`config.mk`:
```
export PLATFORM = ihp-sg13g2
export DESIGN_NAME = id_ex_pipe
export DESIGN_NICKNAME = d
export VERILOG_FILES = /design/src/rtl/id_ex_pipe.sv
export SDC_FILE = /design/constraint.sdc
export NUM_CORES = 1
export LEC_CHECK = 0
export BUFFER_PORTS_ARGS = -buffer_cell sg13g2_buf_2
export CORE_ASPECT_RATIO = 0.6
export CORE_UTILIZATION = 54
export DETAILED_ROUTE_END_ITERATION = 12
export PLACE_DENSITY = 0.87
export SYNTH_ARGS = -nofsm -noshare
export SYNTH_HDL_FRONTEND = slang
export SYNTH_SLANG_ARGS = --single-unit
```
`constraint.sdc`:
```
create_clock -name clk_i -period 2 [get_ports clk_i]
set_clock_uncertainty 0.2 [all_clocks]
set_input_delay 0.1 -clock clk_i [delete_from_list [all_inputs] [get_ports clk_i]]
set_output_delay 0.1 -clock clk_i [all_outputs]
set_load 0.1 [all_outputs]
```
`src/rtl/id_ex_pipe.sv`:
```
// ID/EX pipeline register with load-use hazard detection, branch flush and global hold.
// Optional bubble counter output bubble_cnt_o is enabled by defining ID_EX_PERF_EN.
module id_ex_pipe #(
   parameter int DATA_W = 32,
   parameter int REG_AW = 5
) (
   input  logic              clk_i,
   input  logic              rst_i,
   input  logic              hold_i,
   input  logic              flush_i,
   input  logic [REG_AW-1:0] id_rs_i,
   input  logic [REG_AW-1:0] id_rt_i,
   input  logic [REG_AW-1:0] id_rd_i,
   input  logic [DATA_W-1:0] id_data1_i,
   input  logic [DATA_W-1:0] id_data2_i,
   input  logic [DATA_W-1:0] id_imm_i,
   input  logic [8:0]        id_ctrl_i,
   output logic              stall_o,
   output logic              ex_valid_o,
   output logic [REG_AW-1:0] ex_rs_o,
   output logic [REG_AW-1:0] ex_rt_o,
   output logic [REG_AW-1:0] ex_rd_o,
   output logic [DATA_W-1:0] ex_data1_o,
   output logic [DATA_W-1:0] ex_data2_o,
   output logic [DATA_W-1:0] ex_imm_o,
`ifdef ID_EX_PERF_EN
   output logic [31:0]       bubble_cnt_o,
`endif
   output logic [7:0]        ex_ctrl_o
);

   // Bit position of MemRead within ex_ctrl_o (id_ctrl_i shifted right by one).
   localparam int MEMREAD_BIT = 5;

   logic uses_rt;
   logic rt_match;
   logic hazard;

   assign uses_rt  = id_ctrl_i[0];
   assign rt_match = (ex_rt_o == id_rs_i) | (uses_rt & (ex_rt_o == id_rt_i));
   assign hazard   = ex_valid_o & ex_ctrl_o[MEMREAD_BIT] & (ex_rt_o != '0) & rt_match;

   // Reset clears ex_valid_o, so hazard and stall_o are already 0 in reset.
   assign stall_o = hazard & ~flush_i & ~hold_i;

   always_ff @(posedge clk_i or negedge rst_i) begin
      if (!rst_i) begin
         ex_valid_o <= 1'b0;
         ex_rs_o    <= '0;
         ex_rt_o    <= '0;
         ex_rd_o    <= '0;
         ex_data1_o <= '0;
         ex_data2_o <= '0;
         ex_imm_o   <= '0;
         ex_ctrl_o  <= '0;
      end else if (hold_i) begin
         // NOTE: holding a value in a clocked block is just a flop enable; no latch results.
         ex_valid_o <= ex_valid_o;
      end else if (flush_i || hazard) begin
         ex_valid_o <= 1'b0;
         ex_rs_o    <= '0;
         ex_rt_o    <= '0;
         ex_rd_o    <= '0;
         ex_data1_o <= '0;
         ex_data2_o <= '0;
         ex_imm_o   <= '0;
         ex_ctrl_o  <= '0;
      end else begin
         ex_valid_o <= 1'b1;
         ex_rs_o    <= id_rs_i;
         ex_rt_o    <= id_rt_i;
         ex_rd_o    <= id_rd_i;
         ex_data1_o <= id_data1_i;
         ex_data2_o <= id_data2_i;
         ex_imm_o   <= id_imm_i;
         ex_ctrl_o  <= id_ctrl_i[8:1];
      end
   end

`ifdef ID_EX_PERF_EN
   // Only hazard bubbles count; flush has priority, so a flushed hazard is not counted.
   always_ff @(posedge clk_i or negedge rst_i) begin
      if (!rst_i) begin
         bubble_cnt_o <= '0;
      end else if (!hold_i && !flush_i && hazard) begin
         bubble_cnt_o <= bubble_cnt_o + 32'd1;
      end
   end
`endif

endmodule

```
# Word-level counts from Yosys, hierarchy flattened
# Index checks and enable logic that the tools add are counted.
[word_totals]
register_bits = 120
latch_bits = 0
ramBits = 0
rom_bits = 0
out_inout_bits = 121
word_cells = 29
mem_count = 0
[op_classes]
add_sub_neg = 0
n_mul = 0
n_div = 0
magnitude_cmp = 0
eq_ne = 2
n_shift = 0
n_mux = 8
bitwise_logic = 9
reduce_logical = 2
[ops]
columns = ["op", "n"]
rows = [
  ["32-bit two-way mux", 3],
  ["5-bit two-way mux", 3],
  ["5-bit equality test", 2],
  ["8-bit two-way mux", 1],
  ["1-bit AND", 6],
  ["5-bit nonzero test", 1],
  ["1-bit inverter", 2],
  ["1-bit logical OR", 1],
  ["1-bit two-way mux", 1],
  ["1-bit bitwise OR", 1],
]

# Depth between registers and ports, before layout
# Gate-level depths: netlist (run 1).
[logic_depth]
ltp_word = 6
mapped_depth = 7

# Least setup slack after synthesis (run 1)
# Ideal clock, no wire load.
[synth_path]
path_kind = "reg2out"
from = "reg ex_rt_o[0]"
to = "out stall_o"
t_arrival_ns = 1.572
setup_slack_ns = 0.128
path_stages_with_launch = 8
n_path_buf = 2
path_cell_list = "dfrbpq_1 > xor2_1 > nor4_1 > a22oi_1 > nor2_2 > buf_8 > buf_8 > and2_1"
[synth_via]
elab_chain_len = 6
[synth_lines]
columns = ["item", "line", "rtl"]
rows = [
  ["from (decl)", "21", "output logic [REG_AW-1:0] ex_rt_o,"],
  ["from (signal assigned)", "71", "ex_rt_o <= id_rt_i;"],
  ["5-bit equality test", "40", "assign rt_match = (ex_rt_o == id_rs_i) | (uses_rt & (ex_rt_o == id_rt_i));"],
  ["1-bit AND", "40", ""],
  ["1-bit bitwise OR", "40", ""],
  ["1-bit AND (*)", "41", "assign hazard = ex_valid_o & ex_ctrl_o[MEMREAD_BIT] & (ex_rt_o != '0) & rt_match;"],
  ["1-bit AND (*) (2 in a row)", "44", "assign stall_o = hazard & ~flush_i & ~hold_i;"],
  ["to (decl)", "18", "output logic stall_o,"],
]
# Every way passes the cells marked *; elsewhere a longest branch is shown, timed or not.

# Worst setup path after layout (run 1)
[layout_path]
from = "reg ex_rt_o[0]"
to = "reg ex_rs_o[2]"
[layout_via]
elab_chain_len = 6
[layout_lines]
columns = ["item", "line", "rtl"]
rows = [
  ["5-bit equality test", "40", ""],
  ["1-bit AND", "40", ""],
  ["1-bit bitwise OR", "40", ""],
  ["1-bit AND (*)", "41", ""],
  ["1-bit logical OR (*)", "59", "end else if (flush_i || hazard) begin"],
  ["5-bit two-way mux (*)", "59", ""],
  ["to (signal assigned)", "70", "ex_rs_o <= id_rs_i;"],
  ["to (decl)", "20", "output logic [REG_AW-1:0] ex_rs_o,"],
]
# Marked as above.
# A chain may end at the register's enable or synchronous reset.

==> flow_summary.toml, run 1 <==
[outcome]
status = "finished, violations left"
violations = "fanout limit"

[synth]
netlist_instances = 553
ys_top_cells_by_area = "dfrbpq_1, nand3b_1, o21ai_1"
ys_seq_elements = 120
yosysWarnings = 1
synth_area_per_cell_um2 = 18.25
synth_area_um2 = 10090
ys_types = 19
synth_nets = 677
yosysTopAreaCell = "dfrbpq_1"
seq_area_frac_synth_pct = 58.24
netlist.area_leader.share_pct = 58.24
ys.flop_type = "dfrbpq_1"

[floorplanning]
coreArea_um2 = 17980
die-area_um2 = 29800
taps = 0
std_cell_rows = 27
fp.dieH_um = 140.9
initial_utilization_pct = 56.14
die_x_um = 211.5
ios = 245

[critical_path]
crit_fanout = 7
cp_slowest_stage_delay_ns = 0.39
crit_chain = "xor2_1 > nor4_1 > a22oi_1 > nor2_2 > buf_4 > buf_1 > o21ai_1 > dlygate4sd3_1"
critPathArrivalTime_ns = 1.97
cp.required_ns = 2.04
crit_type = "flip-flop to flip-flop"
cp_num_buf_inv = 3
startpoint = "ex_rt_o[0]"
reg2reg_from = "ex_rt_o[0]"
slowest_stage = "dlygate4sd3_1"
startpoint_type = "flip-flop"
cp-end-kind = "flip-flop"
crit_family = "buffers and inverters"

[sta]
min_period_over_period_pct = 96.31
period_minus_slack_ns = 1.926
max_freq_mhz = 519.1
worstMarginPinSlew_ns = 0.2561
drv_fanout = 1
setup_viol = 0
hold_viol = 0
tns_ns = 0
slew_violations = 0
rsz0062_at_grt = "true"
slew-limit-headroom_pct = 89.79

[clock_tree]
clk_pin_slew_ns = 0.02
htree_num_levels = 5
clock-root-buffer = "buf_8"
clock_latency_ns = 0.36
tritoncts = "built"
cts_buffers = 49
clkSinkCount = 120
clockBufferDepth = 3

[placement]
gp_congestion = 0.5949
dpl.hpwl_um = 22060
numPortBuffers = 244
placed_area_um2 = 12480

[detailed_routing]
drt_first_iter_violations = 888
ant_nets = 0
viasPerCell = 6.462
num_vias = 6714
wirelength_um = 37040
first_pass_iters = 5
drc = 0
wl_per_cell_um = 35.65

[finish]
final_cell_mix = "buf_2, nand2_1, dlygate4sd3_1, o21ai_1, dfrbpq_1"
fin_util_pct = 90.24
layout_commonest_cell = "buf_2"
antenna_cells = 0
layout.nets = 1157
areaGrowthSynthToFinish_pct = 60.74
finalInstanceArea_um2 = 16220
drive_gt1_share_pct = 28.68

[grt]
grt_pass1_vias = 6637
grt_max_degree = 17
grt_pass1_wl_um = 54040
grt_use_total_pct = 16.36
antenna_found_initial = 0
overflow = 0

[pwr]
pwr-share-seq_pct = 42.8
vdd_drop_max_mv = 11.08
power.density_nw_per_um2 = 512.8
p_comb_share_pct = 16.6
p_int_mw = 6.259
clkPwrFrac_pct = 40.7
p_sw_share_pct = 24.75
power.switching_mw = 2.059
power_mw = 8.319
p_leak_nw = 309.0

[min_path]
min_from = "flush_i"
hold_path_class = "input port to flip-flop"

[job]
maxCapViolCount = 0
==> kinds of logic (layout without fill, tap and decap cells) <==
kind of cell	after synthesis	after routing	share of synthesized area, %
flops	120	120	58.24
simple gates	248	248	23.69
buf+inv	53	539	5.644
xor+xnor	10	10	1.438
compound gates	122	122	10.98
==> power by group through the flow <==
stage	Clock [mW]	Combinational (mW)	Sequential (mW)
after floorplan	0	0.191	4.18
after global placement	0	1.15	3.56
after detailed placement	0	1.17	3.56
after CTS	3.34	1.34	3.55
after global routing	3.50	1.42	3.57
final	3.38	1.38	3.56
==> cells in the mapped netlist, types with 2 or more instances <==
master      n
nor4_1      2
o21ai_1   121
buf_1      36
buf_2       4
nand3b_1  105
xor2_1      9
nand2_1   133
nor2_1      2
dfrbpq_1  120
and2_1      2
buf_8      11
==> path summary, 6_finish.rpt <==
path                             endpoint  slack, ns  cells after the start
setup / recovery               ex_rs_o[2]       0.07                      8
max in group asynchronous  ex_data2_o[27]       0.77                      5
hold / removal             ex_data2_o[30]       0.03                      4
hold reg to reg            ex_data2_o[18]       0.09                      2
setup reg to reg               ex_rs_o[2]       0.07                      8
min in group asynchronous  ex_data1_o[10]       0.16                      2
==> routing by layer <==
metal   track usage [%]  vias to the layer above  routed length, um
Metal2            41.91                     3255              18060
Metal4            2.466                       24               3318
Metal1                -                     2953                  -
Metal3            23.50                      482              15450
Metal5           0.1752                        -                210
==> tightest hold or removal path, delay by kind of cell <==
| family | cells | cell delay, ns |
|---|---|---|
| AND/OR/NAND/NOR | 1 | 0.10 |
| AO/OA/AOI/OAI | 1 | 0.05 |
| buffers and inverters | 2 | 0.30 |
==> registers in the layout (all words and copies together) (netlist names) <==
name,flops
ex_ctrl_o,8
ex_data1_o,32
ex_data2_o,32
ex_imm_o,32
ex_rd_o,5
ex_rs_o,5
ex_rt_o,5
ex_valid_o,1
==> final cells by class <==
cell class	count	area, um^2
Sequential cell	120	5879
Timing Repair Buffer	480	5140
Multi-Input combinational cell	380	3645
Fill cell	444	1755
Clock buffer	49	1504
Clock inverter	8	43.55
Inverter	2	12.70
==> through the flow <==
step,hold WS [ns],setup slack [ns],std cells
after floorplan,-0.002992,0.1282,553
after global placement,0.07563,0.3661,847
after detailed placement,0.07856,0.2600,847
after CTS,0.002084,0.008492,1036
after global routing,0.03289,-0.006444,1039
final,0.02789,0.07377,1039
==> what timing repair did <==
| item | 4_1_cts | 5_1_grt |
|---|---|---|
| resized for setup | 0 | 4 |
| setup buffers | 0 | 3 |
| hold buffers | 132 | 0 |
| setup endpoints to repair | 0 | 5 |
| endpoints found under the hold margin | 127 | 0 |
(Power assumes the default switching activity.)
==> run 2, diff against run 1 <==
--- a/config.mk
+++ b/config.mk
@@ -9,7 +9,8 @@
 export CORE_ASPECT_RATIO = 0.6
 export CORE_UTILIZATION = 54
 export DETAILED_ROUTE_END_ITERATION = 12
-export PLACE_DENSITY = 0.87
+export MAX_ROUTING_LAYER = Metal4
+export PLACE_DENSITY_LB_ADDON = 0.05
 export SYNTH_ARGS = -nofsm -noshare
 export SYNTH_HDL_FRONTEND = slang
 export SYNTH_SLANG_ARGS = --single-unit
==> flow_summary.toml, run 2 (synthesis gave the netlist of run 1 again) <==
[critical_path]
crit_fanout = 7
critPathArrivalTime_ns = 2.01
startpoint = "ex_rt_o[1]"
cp-end-kind = "flip-flop"
reg2reg_from = "ex_rt_o[1]"
crit_type = "flip-flop to flip-flop"
cp.required_ns = 2.04
startpoint_type = "flip-flop"

[grt]
grt_pass1_wl_um = 55920
overflow = 0
grt_use_total_pct = 23.21
grt_pass1_vias = 6854
grt_max_degree = 17
antenna_found_initial = 0

[finish]
register_area_um2 = 5884
multi_input_area_um2 = 3656
final_cells = 1067
drive_gt1_share_pct = 29.15
layout_commonest_cell = "buf_2"
fin_util_pct = 93.28
layout.nets = 1185
antenna_cells = 0
areaGrowthSynthToFinish_pct = 66.15
nFillCells = 377
final_cell_mix = "buf_2, dlygate4sd3_1, nand2_1, o21ai_1, dfrbpq_1"
reg.largest.list = "ex_data1_o: 32 flops, ex_data2_o: 32 flops, ex_imm_o: 32 flops"

[detailed_routing]
drc = 0
ant_nets = 0
wirelength_um = 38600
first_pass_iters = 5
dr_wl_metal3_um = 15290
wl_per_cell_um = 36.18
viasPerCell = 6.648
metal4_length_um = 3913
drt_first_iter_violations = 901
num_vias = 7093
wl_metal2_um = 19400

[sta]
slew-limit-headroom_pct = 83.66
setup_viol = 0
slew_violations = 0
max_freq_mhz = 506.9
drv_fanout = 1
tns_ns = 0
period_minus_slack_ns = 1.973
worstMarginPinSlew_ns = 0.4097
hold_viol = 0
hold_ws_ns = 0.09390
min_period_over_period_pct = 98.64

[floorplanning]
fp.dieH_um = 140.9
coreArea_um2 = 17980
die_x_um = 211.5
taps = 0
die-area_um2 = 29800
initial_utilization_pct = 56.14
std_cell_rows = 27
ios = 245

[placement]
numPortBuffers = 244
gp_congestion = 0.7054
dpl.hpwl_um = 20730
placed_cells = 842

[pwr]
p_sw_share_pct = 25.03
p_int_mw = 6.295
power.switching_mw = 2.102
clkPwrFrac_pct = 40.6
p_leak_nw = 292.8
vdd_drop_max_mv = 11.10
power.density_nw_per_um2 = 500.7
power_mw = 8.397
p_comb_share_pct = 17.0
pwr-share-seq_pct = 42.4

[clock_tree]
clk_pin_slew_ns = 0.03
cts_buffers = 49
clock_latency_ns = 0.36
clkSinkCount = 120
clock-root-buffer = "buf_8"
tritoncts = "built"
clockBufferDepth = 3
htree_num_levels = 5

[min_path]
hold_path_class = "flip-flop to flip-flop"
min_from = "ex_rs_o[3]"

[outcome]
status = "finished, violations left"
violations = "fanout limit"

[job]
maxCapViolCount = 0
[run 2: per-stage QoR]
stage	cell area, um^2	setup slack, ns
finish	16770	0.02720
global route	16770	-0.04099
CTS	16690	0.01554
detailed placement	12470	0.2767
global placement	12460	0.4240
floorplan	10090	0.1282
[run 2: path summary, 6_finish.rpt]
path / slack, ns / cells past startpoint / end
max in group asynchronous: 0.73 / 5 / ex_ctrl_o[3]
worst max-delay path: 0.03 / 9 / ex_data1_o[29]
worst min-delay path: 0.09 / 2 / ex_rs_o[3]
min in group asynchronous: 0.29 / 3 / ex_valid_o
worst min register to register: 0.09 / 2 / ex_rs_o[3]
worst max register to register: 0.03 / 9 / ex_data1_o[29]
[run 2: layout make-up]
cell class / count / area share [%]
timing repair buffer: 508 / 33.81
sequential: 120 / 35.09
inverter: 2 / 0.07573
clock buffer: 49 / 8.969
multi-input combinational: 380 / 21.80
clock inverter: 8 / 0.2597
[run 2: metal layers]
metal / share of wire [%] / track usage (%) / vias up
Metal1: - / - / 3018
Metal2: 50 / 45.49 / 3491
Metal3: 40 / 22.78 / 584
Metal4: 10 / 1.507 / 0
Metal5: 0 / - / -
[run 2: timing repair]
item                                    4_1_cts  5_1_grt
resized for setup                             1       12
setup buffers                                 0        5
endpoints found under the hold margin       142        0
hold buffers                                163        0
cloned                                        0        0
endpoints found under the setup margin        1       18
pin swaps                                     0        2
[run 2: power by group through the flow]
stage	clock, mW	combinational (mW)	sequential (mW)
floorplan	0	0.191	4.18
global placement	0	1.15	3.56
detailed placement	0	1.16	3.56
CTS	3.32	1.36	3.54
global route	3.52	1.47	3.57
finish	3.41	1.42	3.56
[run 2: critical path, cell delays in order, from the launching register on]
cell and delay [ns]:
dfrbpq_1 0.24, xor2_1 0.12, nor4_2 0.15, a22oi_1 0.15, nor2_2 0.08, buf_2 0.12, buf_1 0.12, buf_2 0.15
o21ai_1 0.11, dlygate4sd3_1 0.40
==> run 3, diff against run 2 <==
--- a/config.mk
+++ b/config.mk
@@ -7,7 +7,7 @@
 export LEC_CHECK = 0
 export BUFFER_PORTS_ARGS = -buffer_cell sg13g2_buf_2
 export CORE_ASPECT_RATIO = 0.6
-export CORE_UTILIZATION = 54
+export CORE_UTILIZATION = 45
 export DETAILED_ROUTE_END_ITERATION = 12
 export MAX_ROUTING_LAYER = Metal4
 export PLACE_DENSITY_LB_ADDON = 0.05
==> constraint.sdc (replaced) <==
create_clock -name clk_i -period 1.6 [get_ports clk_i]
set_clock_uncertainty 0.2 [all_clocks]
set_input_delay 0.08 -clock clk_i [delete_from_list [all_inputs] [get_ports clk_i]]
set_output_delay 0.08 -clock clk_i [all_outputs]
set_load 0.1 [all_outputs]
==> flow_summary.toml, run 3 (synthesis gave the netlist of run 1 again) <==
[clock_tree]
clockBufferDepth = 3
clk_pin_slew_ns = 0.02
htree_num_levels = 5
clock_latency_ns = 0.36
tritoncts = "built"
clock-root-buffer = "buf_8"
clkSinkCount = 120
cts_buffers = 49

[sta]
slew_violations = 0
slew-limit-headroom_pct = 90.37
drv_fanout = 1
setup_viol = 1
finalWorstSetupSlack_ns = -0.02604
min_period_over_period_pct = 101.6
rsz0062_at_grt = "true"
tns_ns = -0.02604
hold_ws_ns = 0.07340
hold_viol = 0
worstMarginPinSlew_ns = 0.2415
max_freq_mhz = 615.0
period_minus_slack_ns = 1.626

[critical_path]
reg2reg_depth = 8
critPathArrivalTime_ns = 1.35
cp.required_ns = 1.32
crit_fanout = 2
cp-end-kind = "output pin"
startpoint_type = "flip-flop"
crit_type = "flip-flop to output pin"

[finish]
final_cells = 1065
reg.largest.list = "ex_data1_o: 32 flops, ex_data2_o: 32 flops, ex_imm_o: 32 flops"
layout_commonest_cell = "buf_2"
antenna_cells = 0
final_cell_mix = "buf_2, dlygate4sd3_1, nand2_1, o21ai_1, dfrbpq_1"
finalInstanceArea_um2 = 16780
nFillCells = 833
areaGrowthSynthToFinish_pct = 66.22
layout.nets = 1182
fin_util_pct = 76.68
drive_gt1_share_pct = 30.52

[detailed_routing]
drt_first_iter_violations = 414
wl_metal2_um = 16850
dr_wl_metal3_um = 13220
num_vias = 6045
viasPerCell = 5.676
wirelength_um = 30970
drc = 0
top_layer = "Metal4"
wl_per_cell_um = 29.08
ant_nets = 0
metal4_length_um = 906
first_pass_iters = 4

[grt]
overflow = 0
grt_use_total_pct = 16.45
grt_pass1_vias = 6396
grt_pass1_wl_um = 46350
grt_max_degree = 17
antenna_found_initial = 0

[pwr]
vdd_drop_max_mv = 10.94
p_leak_nw = 506.2
power.density_nw_per_um2 = 613.5
power_mw = 10.29

[floorplanning]
initial_utilization_pct = 46.13
taps = 0
die_x_um = 228.3
fp.dieH_um = 151.0
die-area_um2 = 34480
std_cell_rows = 30
coreArea_um2 = 21880
ios = 245

[placement]
dpl.hpwl_um = 21570
pre_cts_ws_ns = 0.1178
placed_area_um2 = 12670
placed_cells = 851
gp_congestion = 0.7392
numPortBuffers = 244

[min_path]
hold_path_class = "input port to flip-flop"
whs_path_depth = 4

[outcome]
status = "finished, violations left"
violations = "fanout limit, setup timing"

[job]
maxCapViolCount = 0
## run 3: changes by cell type in the layout (fill, tap and decap cells not counted)
cell and change:
and2_1 -1, dfrbpq_2 +2, dfrbpq_1 -2, buf_16 +1
buf_4 +1, buf_2 +4, and2_2 +1, dlygate4sd3_1 -13
buf_8 +5
## run 3: cell type report
type,instances,area [um^2],area share (%)
Sequential cell,120,5888,35.09
Inverter,2,12.70,0.07570
Clock inverter,8,43.55,0.2595
Timing Repair Buffer,505,5665,33.76
Multi-Input combinational cell,380,3658,21.80
Clock buffer,50,1511,9.008
## run 3: report_power, final
| group | switching (mW) | total [mW] | internal, mW |
|---|---|---|---|
| combinational | 1.16 | 1.71 | 0.545 |
| sequential | 0.0969 | 4.43 | 4.34 |
| clock | 1.17 | 4.15 | 2.98 |
## run 3: routing by layer
layer	vias to the layer above	GRT usage [%]
Metal3	164	18.08
Metal1	3002	-
Metal2	2879	30.40
Metal5	-	-
Metal4	0	0.3426
## run 3: final timing paths
kind / start / endpoint / slack, ns
worst max-delay path: ex_rt_o[2] / stall_o / -0.03
worst min-delay path: id_data1_i[7] / ex_data1_o[7] / 0.07
worst max register to register: ex_rt_o[2] / ex_data1_o[20] / 0.06
worst min register to register: ex_data2_o[7] / ex_data2_o[7] / 0.09
max in group asynchronous: rst_i / ex_imm_o[16] / 0.50
min in group asynchronous: rst_i / ex_imm_o[10] / 0.16
## run 3: worst max-delay path, cell delays in order, from the launching register on
cell and delay, ns:
dfrbpq_2 0.19, xor2_1 0.12, nor4_2 0.15, a22oi_1 0.11, nor2_2 0.10, buf_8 0.09
and2_2 0.12, buf_16 0.10
## run 3: what timing repair did
action	in CTS	in global routing
endpoints found under the hold margin	134	0
resized for setup	2	5
pin swaps	4	4
hold buffers	150	0
setup endpoints to repair	1	20
setup buffers	4	2
